--- config.mk ---
export PLATFORM = asap7
export DESIGN_NAME = char_packer
export DESIGN_NICKNAME = d
export VERILOG_FILES = /design/src/rtl/char_packer_pkg.sv /design/src/rtl/char_packer.sv
export SDC_FILE = /design/constraint.sdc
export NUM_CORES = 1
export LEC_CHECK = 0
export ABC_CLOCK_PERIOD_IN_PS = 720
export BUFFER_PORTS_ARGS = -buffer_cell BUFx2_ASAP7_75t_R
export CORE_AREA = 2 2 18 18.2
export CORNER = BC
export CTS_CLUSTER_SIZE = 8
export DETAILED_ROUTE_END_ITERATION = 12
export DIE_AREA = 0 0 20 20.2
export GPL_ROUTABILITY_DRIVEN = 0
export GPL_TIMING_DRIVEN = 1
export MAX_ROUTING_LAYER = M5
export PLACE_DENSITY = 0.83
export SYNTH_ARGS = -nofsm -noshare
export SYNTH_HDL_FRONTEND = slang
export SYNTH_SLANG_ARGS = --single-unit
--- constraint.sdc ---
# times in ps, capacitances in fF
create_clock -name clk -period 720 [get_ports clk]
set_input_delay 72 -clock clk [delete_from_list [all_inputs] [get_ports clk]]
set_output_delay 72 -clock clk [all_outputs]
set_load 1 [all_outputs]
--- src/rtl/char_packer_pkg.sv ---
// Shared types for the character packer: widened characters, packet views and FSM states.
package char_packer_pkg;

    typedef logic [31:0]     character;
    typedef logic [7:0][7:0] packet_input;
    typedef logic [511:0]    packet_output;
    typedef character [15:0] packet_output_aux;

    typedef enum logic [1:0] {
        EMPTY = 2'd0,
        HALF  = 2'd1,
        FULL  = 2'd2
    } packer_state_t;

    localparam int unsigned CHARS_PER_INPUT = 8;

    function automatic character widen_byte(input logic [7:0] b);
        return {24'h00_0000, b};
    endfunction

endpackage

--- src/rtl/char_packer.sv ---
// Packs pairs of 8-byte input packets into one 16-character output packet.
// Optional message flush (pad + out_last) when CHAR_PACKER_FLUSH_EN is defined.
module char_packer
    import char_packer_pkg::*;
#(
    parameter character PAD_CHAR = 32'h0000_0000
) (
    input  logic         clk,
    input  logic         rst,
    input  packet_input  in_data,
    input  logic         in_valid,
    input  logic         in_last,
    output logic         in_ready,
    output packet_output out_data,
    output logic         out_valid,
    output logic         out_last,
    input  logic         out_ready
);

    packer_state_t    state_r;
    packer_state_t    base_s;
    packet_output_aux data_r;
    logic             out_valid_r;
    logic             in_fire_s;
    logic             out_fire_s;
    character [CHARS_PER_INPUT-1:0] wide_s;

    // Widen each input byte; byte i lands in half-slot i so byte 7 stays first.
    always_comb begin
        wide_s = '0;
        for (int i = 0; i < CHARS_PER_INPUT; i++) begin
            wide_s[i] = widen_byte(in_data[i]);
        end
    end

    assign in_ready   = (state_r != FULL) || out_ready;
    assign in_fire_s  = in_valid && in_ready;
    assign out_fire_s = out_valid_r && out_ready;

    // A FULL packet leaving this cycle frees the register for an incoming packet.
    always_comb begin
        if (out_fire_s) begin
            base_s = EMPTY;
        end else begin
            base_s = state_r;
        end
    end

`ifdef CHAR_PACKER_FLUSH_EN
    logic last_r;

    // Packing FSM with data and last-flag registers; flush pads the lower half.
    always_ff @(posedge clk or posedge rst) begin
        if (rst) begin
            state_r     <= EMPTY;
            data_r      <= '0;
            out_valid_r <= 1'b0;
            last_r      <= 1'b0;
        end else begin
            if (out_fire_s) begin
                state_r     <= EMPTY;
                out_valid_r <= 1'b0;
                last_r      <= 1'b0;
            end
            if (in_fire_s) begin
                case (base_s)
                    EMPTY: begin
                        data_r[15:8] <= wide_s;
                        if (in_last) begin
                            data_r[7:0] <= {CHARS_PER_INPUT{PAD_CHAR}};
                            state_r     <= FULL;
                            out_valid_r <= 1'b1;
                            last_r      <= 1'b1;
                        end else begin
                            state_r <= HALF;
                        end
                    end
                    HALF: begin
                        data_r[7:0] <= wide_s;
                        state_r     <= FULL;
                        out_valid_r <= 1'b1;
                        last_r      <= in_last;
                    end
                    default: state_r <= state_r;
                endcase
            end
        end
    end

    assign out_last = last_r;
`else
    logic unused_s;
    assign unused_s = in_last ^ (^PAD_CHAR);

    // Packing FSM with the data register; packets always pair strictly.
    always_ff @(posedge clk or posedge rst) begin
        if (rst) begin
            state_r     <= EMPTY;
            data_r      <= '0;
            out_valid_r <= 1'b0;
        end else begin
            if (out_fire_s) begin
                state_r     <= EMPTY;
                out_valid_r <= 1'b0;
            end
            if (in_fire_s) begin
                case (base_s)
                    EMPTY: begin
                        data_r[15:8] <= wide_s;
                        state_r      <= HALF;
                    end
                    HALF: begin
                        data_r[7:0] <= wide_s;
                        state_r     <= FULL;
                        out_valid_r <= 1'b1;
                    end
                    default: state_r <= state_r;
                endcase
            end
        end
    end

    assign out_last = 1'b0;
`endif

    assign out_valid = out_valid_r;
    assign out_data  = packet_output'(data_r);

endmodule

==> After elaboration in Yosys (flattened, before gate mapping) <==
Index checks and enable logic that the tools add are counted.
{ "totals": {"output_inout_bits": 515, "input_bits": 69, "regBits": 131} }
{ "op_classes": {"n_mux": 6, "reduce_logical": 6, "n_eq_ne": 3} }
{ "op_table": {"columns": ["op", "count"], "rows": [
  ["$mux W2", 2],
  ["$pmux W2 S2", 1],
  ["$reduce_and A2 Y1", 2],
  ["$mux W1", 3],
  ["$ne A3 B1 Y1 const B", 1],
  ["$eq A2 B1 Y1 const B", 1],
  ["$logic_and A1 B1 Y1", 2],
  ["$logic_not A2 Y1", 1],
  ["$ne A2 B2 Y1 const B", 1],
  ["$logic_or A1 B1 Y1", 1]
]} }

==> Longest topological paths before layout <==
Gate-level depths: netlist of the first run.
{ "logic_depth": {"ltp_word": 5, "depth_mapped": 6, "depth_no_buf": 4} }

==> Worst setup path after synthesis of the first run <==
OpenSTA, ideal clock, no wires.
{ "synth_path": {"path_kind": "input to register", "startpoint": "input in_valid", "endpoint": "register data_r, in the netlist out_data[0]", "arrival_ps": 157.9, "slack_ps": 547.4, "stages": 6, "path_buffers": 2, "required_time_ps": 705.4, "cell_sequence": "NAND2x1 -> AO211x2 -> BUFx6f -> BUFx6f -> NAND2x1 -> OA21x2"} }
{ "synth_via": {"elab_chain_cells": 2} }
{ "synth_rtl": {"columns": ["item", "line", "rtl"], "rows": [
  ["start: declaration", "char_packer.sv:11", "input logic in_valid,"],
  ["$logic_and A1 B1 Y1", "char_packer.sv:37", "assign in_fire_s = in_valid && in_ready;"],
  ["$reduce_and A2 Y1 (no line)", null, null],
  ["end: declaration", "char_packer.sv:22", "packet_output_aux data_r;"]
]} }
Every way passes these cells.
A chain may end at the register's enable or synchronous reset.

==> Worst setup path in the final report of the first run <==
{ "layout_path": {"startpoint": "register out_valid_r (netlist: out_valid)", "endpoint": "register data_r, in the netlist out_data[289]"} }
{ "layout_via": {"elab_chain_cells": 4} }
{ "layout_rtl": {"columns": ["item", "line", "rtl"], "rows": [
  ["start: declaration", "char_packer.sv:23", "logic out_valid_r;"],
  ["start signal: assignment", "char_packer.sv:100", "out_valid_r <= 1'b0;"],
  ["start signal: assignment", "char_packer.sv:104", "out_valid_r <= 1'b0;"],
  ["start signal: assignment", "char_packer.sv:115", "out_valid_r <= 1'b1;"],
  ["$logic_and A1 B1 Y1", "char_packer.sv:38", "assign out_fire_s = out_valid_r && out_ready;"],
  ["$mux W2", "char_packer.sv:42", "if (out_fire_s) begin"],
  ["$logic_not A2 Y1", "char_packer.sv:107", "case (base_s)"],
  ["$reduce_and A2 Y1 (no line)", null, null]
]} }
Every way passes these cells.

==> summary.md, run 1 <==
| Metric | Value |
|---|---|
| Routed via count | 7576 |
| Worst slew margin | 24.59% |
| Synth unique cells | 19 |
| Most common cell after layout, fill and taps aside | TIELOx1 |
| Worst path arrival time | 361 ps |
| CTS Buf Count | 17 |
| DRC viols | 0 |
| Slew @ Worst Pin | 241.3 ps |
| Hpwl dp | 2.540 mm |
| Achievable Freq | 3172 MHz |
| Max-slew violation count | 0 |
| Final Power | 1.525 mW |
| Hold Worst Slack | 23.91 ps |
| Antenna diode count | 0 |
| Die area | 404.0 um^2 |
| Tcrit/Tclk final | 43.79% |
| Setup TNS | 0 ps |
| P per Cell Area | 11980 nW/um^2 |
| Worst hold endpoint | out_data[486] |
| Most used cells in the layout excluding fill and tap cells | TIELOx1 (385), BUFx2 (197), DFFASRHQNx1 (131), TIEHIx1 (131), INVx1 (129) |
| Routed WL | 3.152 mm |
| Starting density of the core | 44.83% |
| CP Launch Type | flop |
| Fin worst setup slack | 404.7 ps |
| Hold_sp | in_data[62] |
| Outcome | completed |
| Post-Layout Inst Area | 127.3 um^2 |
| Row count | 59 |
| Clock Tree Buf Depth | 2 |
| Final setup violation count | 0 |
| DR vias/cell | 5.427 |
| Core region area | 253.8 um^2 |
| Slowest stage cell, crit path | NAND2x2 |
| CTS tree | built |
| Sequential cell area | 49.66 um^2 |
| Multi-input combinational cell area | 25.46 um^2 |
| Initial drt markers | 127 |
| CP Capture Type | flop |
| Worst path max stage delay | 100 ps |
| DP Area | 121.7 um^2 |
| First-pass GRT wire length | 4.551 mm |
| Layout cell share with drive strength beyond 1 | 28.72% |
| Tmin final | 315.3 ps |
| Hold WC Path Type | in2reg |
| M4 routed WL | 500 um |
| Max VDD drop | 0.004358 V |
| Mean Syn Cell Area | 0.1199 um^2 |
| Hold path depth | 2 |
| Fin cells | 1396 |
| Final core occ | 50.16% |
| Drt pass-1 iters | 3 |
| Die Wd | 20 um |
| Cell area after synthesis | 113.8 um^2 |
| CTS Hold Bufs | 0 |
| Worst-skew pair later-pin latency | 61 ps |
| Area growth syn-to-layout | 11.91% |
| Largest net degree at the start of global routing | 76 |
| Die Y | 20.20 um |
| Yosys reg bits | 131 |
| Placed cell count | 1364 |
| Total length of routed M3 wires | 1.344 mm |
| Reg-to-reg endpoint | out_data[289] |
| Post-Synthesis Cells | 949 |
| Worst-path maximum fanout | 64 |
| Synth warn | 1 |
| Clock slew at reported path FFs | 14 ps |
| Skew final | 3.304 ps |
| Root Driver | BUFx4 |
| Vias in the first global route | 7507 |
| Unrepaired setup endpoints after global routing | false |
| Gr usage total | 11.76% |
| Overflow after GRT | 0 |
| FF-to-FF path depth | 4 |
| WP data required | 766 ps |
| Drt wl/cell | 2.258 um |
| FF-to-FF setup slack | 405 ps |
| Pre-CTS worst setup slack | 372.8 ps |
| Top cells by area, synth | DFFASRHQNx1 (44%), BUFx2 (25%), OA21x2 (11%), NAND2x1 (5.2%), AO21x1 (5.0%) |
| Fillers | 1304 |
| Post-synthesis sequential area ratio | 43.66% |
| Top cell type's share of synthesized area | 43.66% |
| H-tree Lvls | 4 |
| M2 wire length | 932 um |
| Area leader, netlist | DFFASRHQNx1 |
| Lkg Pwr | 51.69 nW |
| Maxcap violations | 0 |
| PortBufs | 197 |
| CP cell instances | INVx5 > AO22x2 > NAND2x2 > OA21x2 |
| Reg2reg start | out_valid |
| Routed Antenna Nets | 0 |
| # IOs | 584 |
| Final hold violation count | 0 |
| Post-CTS Setup Bufs | 0 |
| Sink Count | 131 |
| Nets | 1334 |
| WS Path Type | reg2reg |
| PostCTS Resize Cnt | 0 |
[kinds of logic (layout without fill, tap and decap cells)]
| kind of cell | after synthesis | count (layout) | synth area share [%] |
|---|---|---|---|
| flip-flops | 131 | 131 | 43.66 |
| other | 2 | 516 | 0.07690 |
| AO/OA/AOI/OAI | 197 | 197 | 17.02 |
| AND/OR/NAND/NOR | 69 | 69 | 5.358 |
| buffers and inverters | 550 | 365 | 33.89 |
[cell usage after synthesis]
| cell | instances |
|---|---|
| AO22x2 | 1 |
| BUFx12f | 6 |
| TIEHIx1 | 1 |
| OR3x1 | 1 |
| NAND2x1 | 67 |
| OAI21x1 | 1 |
| OA21x2 | 128 |
| BUFx6f | 11 |
| BUFx2 | 391 |
| AO21x1 | 65 |
| AO211x2 | 1 |
| BUFx3 | 7 |
| BUFx5 | 4 |
| NAND2x2 | 1 |
| INVx5 | 1 |
| INVx1 | 130 |
| TIELOx1 | 1 |
| AO32x1 | 1 |
| DFFASRHQNx1 | 131 |
[area by class of cell]
| class | instances | share of cell area (%) |
|---|---|---|
| clock buffers | 20 | 3.150 |
| clock inverters | 12 | 1.214 |
| inverters | 131 | 4.570 |
| multi-input cells | 266 | 20.00 |
| flip-flops and latches | 131 | 39.01 |
| well taps | 118 | 2.703 |
| tie cells | 516 | 17.73 |
| repair buffers | 202 | 11.63 |
[worst max-delay path by stage]
stage                     to      start
2_1_floorplan    out_data[0]        rst
3_3_place_gp     out_data[6]   in_valid
3_5_place_dp     out_data[5]   in_valid
4_1_cts          out_data[5]   in_valid
5_1_grt        out_data[289]  out_valid
6_report       out_data[289]  out_valid
[layer usage]
| metal | GRT usage [%] | share of wire [%] |
|---|---|---|
| M7 | - | 0 |
| M6 | - | 0 |
| M5 | 5.465 | 12 |
| M4 | 6.238 | 16 |
| M3 | 17.09 | 43 |
| M2 | 16.04 | 30 |
[state kept, by name, summed over array words and instances, names as in the netlist]
name / cells
out_data: 128
out_valid: 1
state_r: 2
[critical path: cells and delay by family (launching register included)]
kind,cells,cell delay [ps]
AND/OR/NAND/NOR,1,100
buffers and inverters,1,10
flip-flops,1,54
AO/OA/AOI/OAI,2,77
[power breakdown]
part           leakage [nW]  switching (mW)  total [mW]  internal (mW)
Sequential             16.2          0.0685       0.551          0.483
Clock                  4.69           0.129       0.296          0.167
Combinational          30.8           0.315       0.678          0.362
Note: power is estimated with default switching activity, not from simulation.
==> run 2, diff against run 1 <==
Settings changed: ABC_AREA set to 1, ABC_CLOCK_PERIOD_IN_PS 720 to 295, CORE_AREA 2 2 18 18.2 to unset, CORE_ASPECT_RATIO set to 1.4, CORE_MARGIN set to 2, CORE_UTILIZATION set to 47, DIE_AREA 0 0 20 20.2 to unset.
Clock period 720 ps to 295 ps, I/O delays scaled along.
==> run 2 against run 1 <==
Effect of this change: via count increased by 20%; combinational power grew to 3.3 times the previous value; first-iteration DRC count up 14%; clock skew rose by 1.4 ps; final cell count grew 22%; non-clock buffer count increased by 148; critical path type unchanged.
==> summary.md, run 2 <==
| Metric | Value |
|---|---|
| Outcome | completed |
| Tcrit/Tclk final | 79.24% |
| Fillers | 1191 |
| Pre-CTS worst setup slack | 90.72 ps |
| Row count | 73 |
| Routed Antenna Nets | 0 |
| Mean Syn Cell Area | 0.1239 um^2 |
| Vias in the first global route | 9008 |
| Layout cell share with drive strength beyond 1 | 30.17% |
| Routed WL | 3.725 mm |
| Clock slew at reported path FFs | 10 ps |
| Area leader, netlist | DFFASRHQNx1 |
| Top cells by area, synth | DFFASRHQNx1 (37%), BUFx2 (21%), NAND2x1 (12%), NAND2x2 (8.7%), NAND3x1 (7.6%) |
| CP Capture Type | flop |
| P per Cell Area | 26050 nW/um^2 |
| H-tree Lvls | 4 |
| Cell area after synthesis | 135.3 um^2 |
| Initial drt markers | 145 |
| Most used cells in the layout excluding fill and tap cells | TIELOx1 (385), BUFx2 (330), NAND2x1 (179) |
| Antenna diode count | 0 |
| Ys async rst share | 100.0% |
| Die Wd | 18.34 um |
| Hold Worst Slack | 5.331 ps |
| Die area | 441.5 um^2 |
| Top_reg_cell synth | DFFASRHQNx1 |
| Max reg flops | 128 |
| Max-slew violation count | 0 |
| Skew final | 4.732 ps |
| Most numerous cell in the Yosys netlist | BUFx2 |
| First-pass GRT wire length | 5.474 mm |
| Reg2reg start | out_valid |
| Synth unique cells | 22 |
| CTS tree | built |
| Worst slew margin | 39.72% |
| Final core occ | 57.21% |
| Achievable Freq | 4278 MHz |
| # IOs | 584 |
| Root Driver | BUFx4 |
| Slew @ Worst Pin | 192.9 ps |
| Yosys reg bits | 131 |
| Routed via count | 9069 |
| Hold_sp | out_ready |
| Core region area | 281.0 um^2 |
| Top cells by count, synth | BUFx2 (394), NAND2x1 (180), INVx1 (133) |
| Tmin final | 233.8 ps |
| Drt pass-1 iters | 4 |
| Top cell type's share of synthesized area | 36.70% |
| Final setup violation count | 0 |
| PortBufs | 197 |
| WP data required | 351 ps |
| Most common cell after layout, fill and taps aside | TIELOx1 |
| Worst-skew pair later-pin latency | 64 ps |
| Sink Count | 131 |
| Clock Tree Buf Depth | 2 |
| Lkg Pwr | 74.17 nW |
| Crit path launch | out_valid |
| DRC viols | 0 |
| Final hold violation count | 0 |
| Gr usage total | 12.99% |
| M4 routed WL | 666 um |
| Synth warn | 1 |
| Fin worst setup slack | 61.24 ps |
| Nets | 1617 |
| Post-synthesis sequential area ratio | 36.70% |
| Drt wl/cell | 2.182 um |
| Max VDD drop | 0.008806 V |
| Hold WC Path Type | in2reg |
| CP Launch Type | flop |
| CTS Buf Count | 17 |
| Worst path arrival time | 290 ps |
| Largest net degree at the start of global routing | 66 |
| Hpwl dp | 2.933 mm |
| Total length of routed M3 wires | 1.667 mm |
| PostCTS Resize Cnt | 0 |
| Area growth syn-to-layout | 18.80% |
| WS Path Type | reg2reg |
| Maxcap violations | 0 |
| Starting density of the core | 48.15% |
| Worst-path maximum fanout | 64 |
| DR vias/cell | 5.313 |
| Overflow after GRT | 0 |
| Die Y | 24.08 um |
| Unrepaired setup endpoints after global routing | false |
| M2 wire length | 1.154 mm |
| Post-Synthesis Cells | 1092 |
| Setup TNS | 0 ps |
[run 2: cell types whose count changed in the layout (fill, tap and decap cells not counted), sizes merged, moves of 2 or more]
cell / delta
AO21: -64
BUF: +155
CKINVDC: -2
NAND2: +193
NAND3: +64
OA21: -127
OAI21: +64
[run 2: area by class of cell]
type,instances,area [um^2],share of cell area (%)
multi-input cells,397,46.25,28.77
well taps,146,4.257,2.649
tie cells,516,22.57,14.04
flip-flops and latches,131,49.66,30.89
clock buffers,27,5.147,3.202
repair buffers,350,26.48,16.47
clock inverters,5,0.4082,0.2540
inverters,135,5.978,3.719
[run 2: report_power, final]
group / internal [mW] / total, mW / leakage, nW / switching, mW
Clock: 0.489 / 0.768 / 5.11 / 0.279
Combinational: 0.798 / 2.21 / 54.2 / 1.41
Sequential: 1.11 / 1.21 / 14.9 / 0.0974
[run 2: critical path, stage by stage (launching register included)]
cell and delay, ps:
DFFASRHQNx1 53, INVx3 11, NAND2x2 13, NAND2x2 11
BUFx6f 29, NAND3x1 49, NAND2x1 9
[run 2: timing repair]
| item | CTS | global route |
|---|---|---|
| setup buffers | 0 | 0 |
| endpoints found under the hold margin | 148 | 5 |
| hold buffers | 130 | 1 |
[run 2: worst paths after layout]
kind | end | slack (ps) | cells after the start
min in group asynchronous | out_data[3] | 9 | 4
worst max-delay path | out_data[448] | 61 | 6
max in group asynchronous | out_data[133] | 186 | 5
worst max register to register | out_data[448] | 61 | 6
worst min register to register | out_data[486] | 45 | 3
worst min-delay path | out_valid | 5 | 4
[run 2: kinds of logic after synthesis]
| group | Yosys count | synth area share, % |
|---|---|---|
| AO/OA/AOI/OAI | 68 | 5.830 |
| XOR/XNOR | 1 | 0.1185 |
| buffers and inverters | 562 | 29.14 |
| flip-flops | 131 | 36.70 |
| other | 2 | 0.06466 |
| AND/OR/NAND/NOR | 328 | 28.15 |
[run 2: stage by stage]
stage | power (mW) | cells | area [um^2]
2_1_floorplan | 3.020 | 1606 | 157.8
3_3_place_gp | 3.366 | 1544 | 145.6
3_5_place_dp | 3.394 | 1544 | 145.6
4_1_cts | 4.204 | 1706 | 160.7
5_1_grt | 4.351 | 1707 | 160.7
6_report | 4.188 | 1707 | 160.7
[run 2: routing by layer]
metal / share of wire [%] / global-route usage, %
M2: 31 / 17.90
M5: 6.3 / 3.914
M7: 0 / -
M6: 0 / -
M3: 45 / 19.34
M4: 18 / 8.154
==> run 3, diff against run 2 <==
Settings changed: ABC_CLOCK_PERIOD_IN_PS 295 to 209, CORE_UTILIZATION 47 to 43, PLACE_DENSITY 0.83 to 0.8.
Clock period 295 ps to 209 ps, I/O delays scaled along.
==> run 3 against run 2 <==
Effect of this change: clock-buffer cell count decreased by 2; critical path depth decreased by 2; flip-flop and latch count unchanged.
==> summary.md, run 3 (synthesis gave the netlist of run 2 again) <==
| Metric | Value |
|---|---|
| Outcome | completed |
| WS Path Type | reg2reg |
| Pre-CTS worst setup slack | 17.24 ps |
| Worst hold endpoint | out_data[71] |
| Fraction of power consumed by sequential logic | 27.7% |
| Clock Tree Buf Depth | 2 |
| Largest net degree at the start of global routing | 66 |
| Drt wl/cell | 2.169 um |
| Root Driver | BUFx4 |
| Clk pwr share | 16.8% |
| CTS Buf Count | 17 |
| Max reg flops | 128 |
| Final Power | 6.179 mW |
| Worst-path maximum fanout | 65 |
| Maxcap violations | 0 |
| Setup TNS | 0 ps |
| Skew final | 3.826 ps |
| PortBufs | 197 |
| CTS tree | built |
| Die area | 474.5 um^2 |
| Overflow after GRT | 0 |
| WP data required | 265 ps |
| Lkg Pwr | 85.28 nW |
| Sink Count | 131 |
| Sw frac | 42.39% |
| Final setup violation count | 0 |
| DRC viols | 0 |
| Tcrit/Tclk final | 97.02% |
| Row count | 77 |
| FF-to-FF path depth | 4 |
| DR vias/cell | 5.302 |
| Highest routed metal layer | M5 |
| Fillers | 1279 |
| Cell Int Power | 3.559 mW |
| Tmin final | 202.8 ps |
| CP Capture Type | flop |
| Gr usage total | 13.10% |
| Achievable Freq | 4932 MHz |
| Slew @ Worst Pin | 148.1 ps |
| M2 wire length | 1.300 mm |
| Area growth syn-to-layout | 27.91% |
| Layout cell share with drive strength beyond 1 | 36.37% |
| Total length of routed M3 wires | 1.792 mm |
| Final core occ | 55.85% |
| M4 routed WL | 712 um |
| Vias in the first global route | 9867 |
| Reg2reg start | out_valid |
| Core region area | 309.9 um^2 |
| Worst-skew pair later-pin latency | 63 ps |
| Clock slew at reported path FFs | 12 ps |
| Hpwl dp | 2.986 mm |
| P per Cell Area | 35700 nW/um^2 |
| Unrepaired setup endpoints after global routing | false |
| Hold path depth | 5 |
| Worst slew margin | 53.73% |
| Hold Worst Slack | 4.296 ps |
| Max-slew violation count | 0 |
| Routed via count | 9899 |
| First-pass GRT wire length | 5.918 mm |
| Worst path arrival time | 258 ps |
| Antenna diode count | 0 |
| Max VDD drop | 0.01261 V |
| Combinational cell fraction of total power | 55.5% |
| H-tree Lvls | 4 |
| Hold WC Path Type | in2reg |
| Most used cells in the layout excluding fill and tap cells | BUFx2 (465), TIELOx1 (385), NAND2x1 (179) |
| # IOs | 584 |
| CP Launch Type | flop |
| Die Wd | 18.99 um |
| FF-to-FF setup slack | 6 ps |
| Final hold violation count | 0 |
| Sw Pwr | 2.619 mW |
| Routed Antenna Nets | 0 |
| Reg-to-reg endpoint | out_data[450] |
| Nets | 1770 |
| Routed WL | 4.050 mm |
| Die Y | 24.99 um |
| Hold_sp | in_data[23] |
| Fin worst setup slack | 6.224 ps |
| Drt pass-1 iters | 4 |
| Initial drt markers | 123 |
| Starting density of the core | 43.67% |
| Most common cell after layout, fill and taps aside | BUFx2 |
[run 3: how the worst max path moves through the flow]
stage	depth (start not counted)	slack, ps	end	from
finish	4	6	out_data[450]	out_valid
global route	8	3	out_data[483]	out_valid
CTS	8	2	out_data[418]	out_valid
detailed placement	5	17	out_data[134]	out_valid
global placement	5	20	out_data[134]	out_valid
floorplan	7	44	out_data[103]	out_valid
[run 3: through the flow]
| step | std cells | instance area, um^2 |
|---|---|---|
| after global routing | 1867 | 173.1 |
| after global placement | 1569 | 148.3 |
| after CTS | 1864 | 172.8 |
| final | 1867 | 173.1 |
| after detailed placement | 1569 | 148.3 |
| after floorplan | 1606 | 157.8 |
[run 3: metal layers]
metal,GRT usage [%],vias up
M5,3.610,0
M2,19.01,5094
M4,7.588,222
M3,19.45,1026
M1,-,3557
M7,-,-
M6,-,0
[run 3: power groups by stage]
stage	clock network [mW]	logic [mW]	registers, mW
2_1_floorplan	0	2.54	1.72
3_3_place_gp	0	3.15	1.73
3_5_place_dp	0	3.18	1.73
4_1_cts	1.05	3.40	1.71
5_1_grt	1.08	3.60	1.73
6_report	1.04	3.43	1.71
[run 3: cell type report]
cell class	instances	area (um^2)	share of cell area (%)
inverter	135	5.978	3.454
tie	516	22.57	13.04
clock inverter	6	0.4957	0.2864
multi-input combinational	397	46.25	26.72
sequential	131	49.66	28.69
clock buffer	25	4.782	2.763
timing repair buffer	503	38.84	22.44
tap	154	4.491	2.595
[run 3: timing repair]
item | CTS | global route
endpoints found under the hold margin | 153 | 3
gates resized for setup | 0 | 1
setup buffers | 0 | 0
setup endpoints to repair | 0 | 2
hold buffers | 264 | 3
[run 3: worst max-delay path: stages, from the launching register on]
cell and delay [ps]:
DFFASRHQNx1 53, OA21x2 30, BUFx24 28, OAI21x1 29, NAND2x1 9
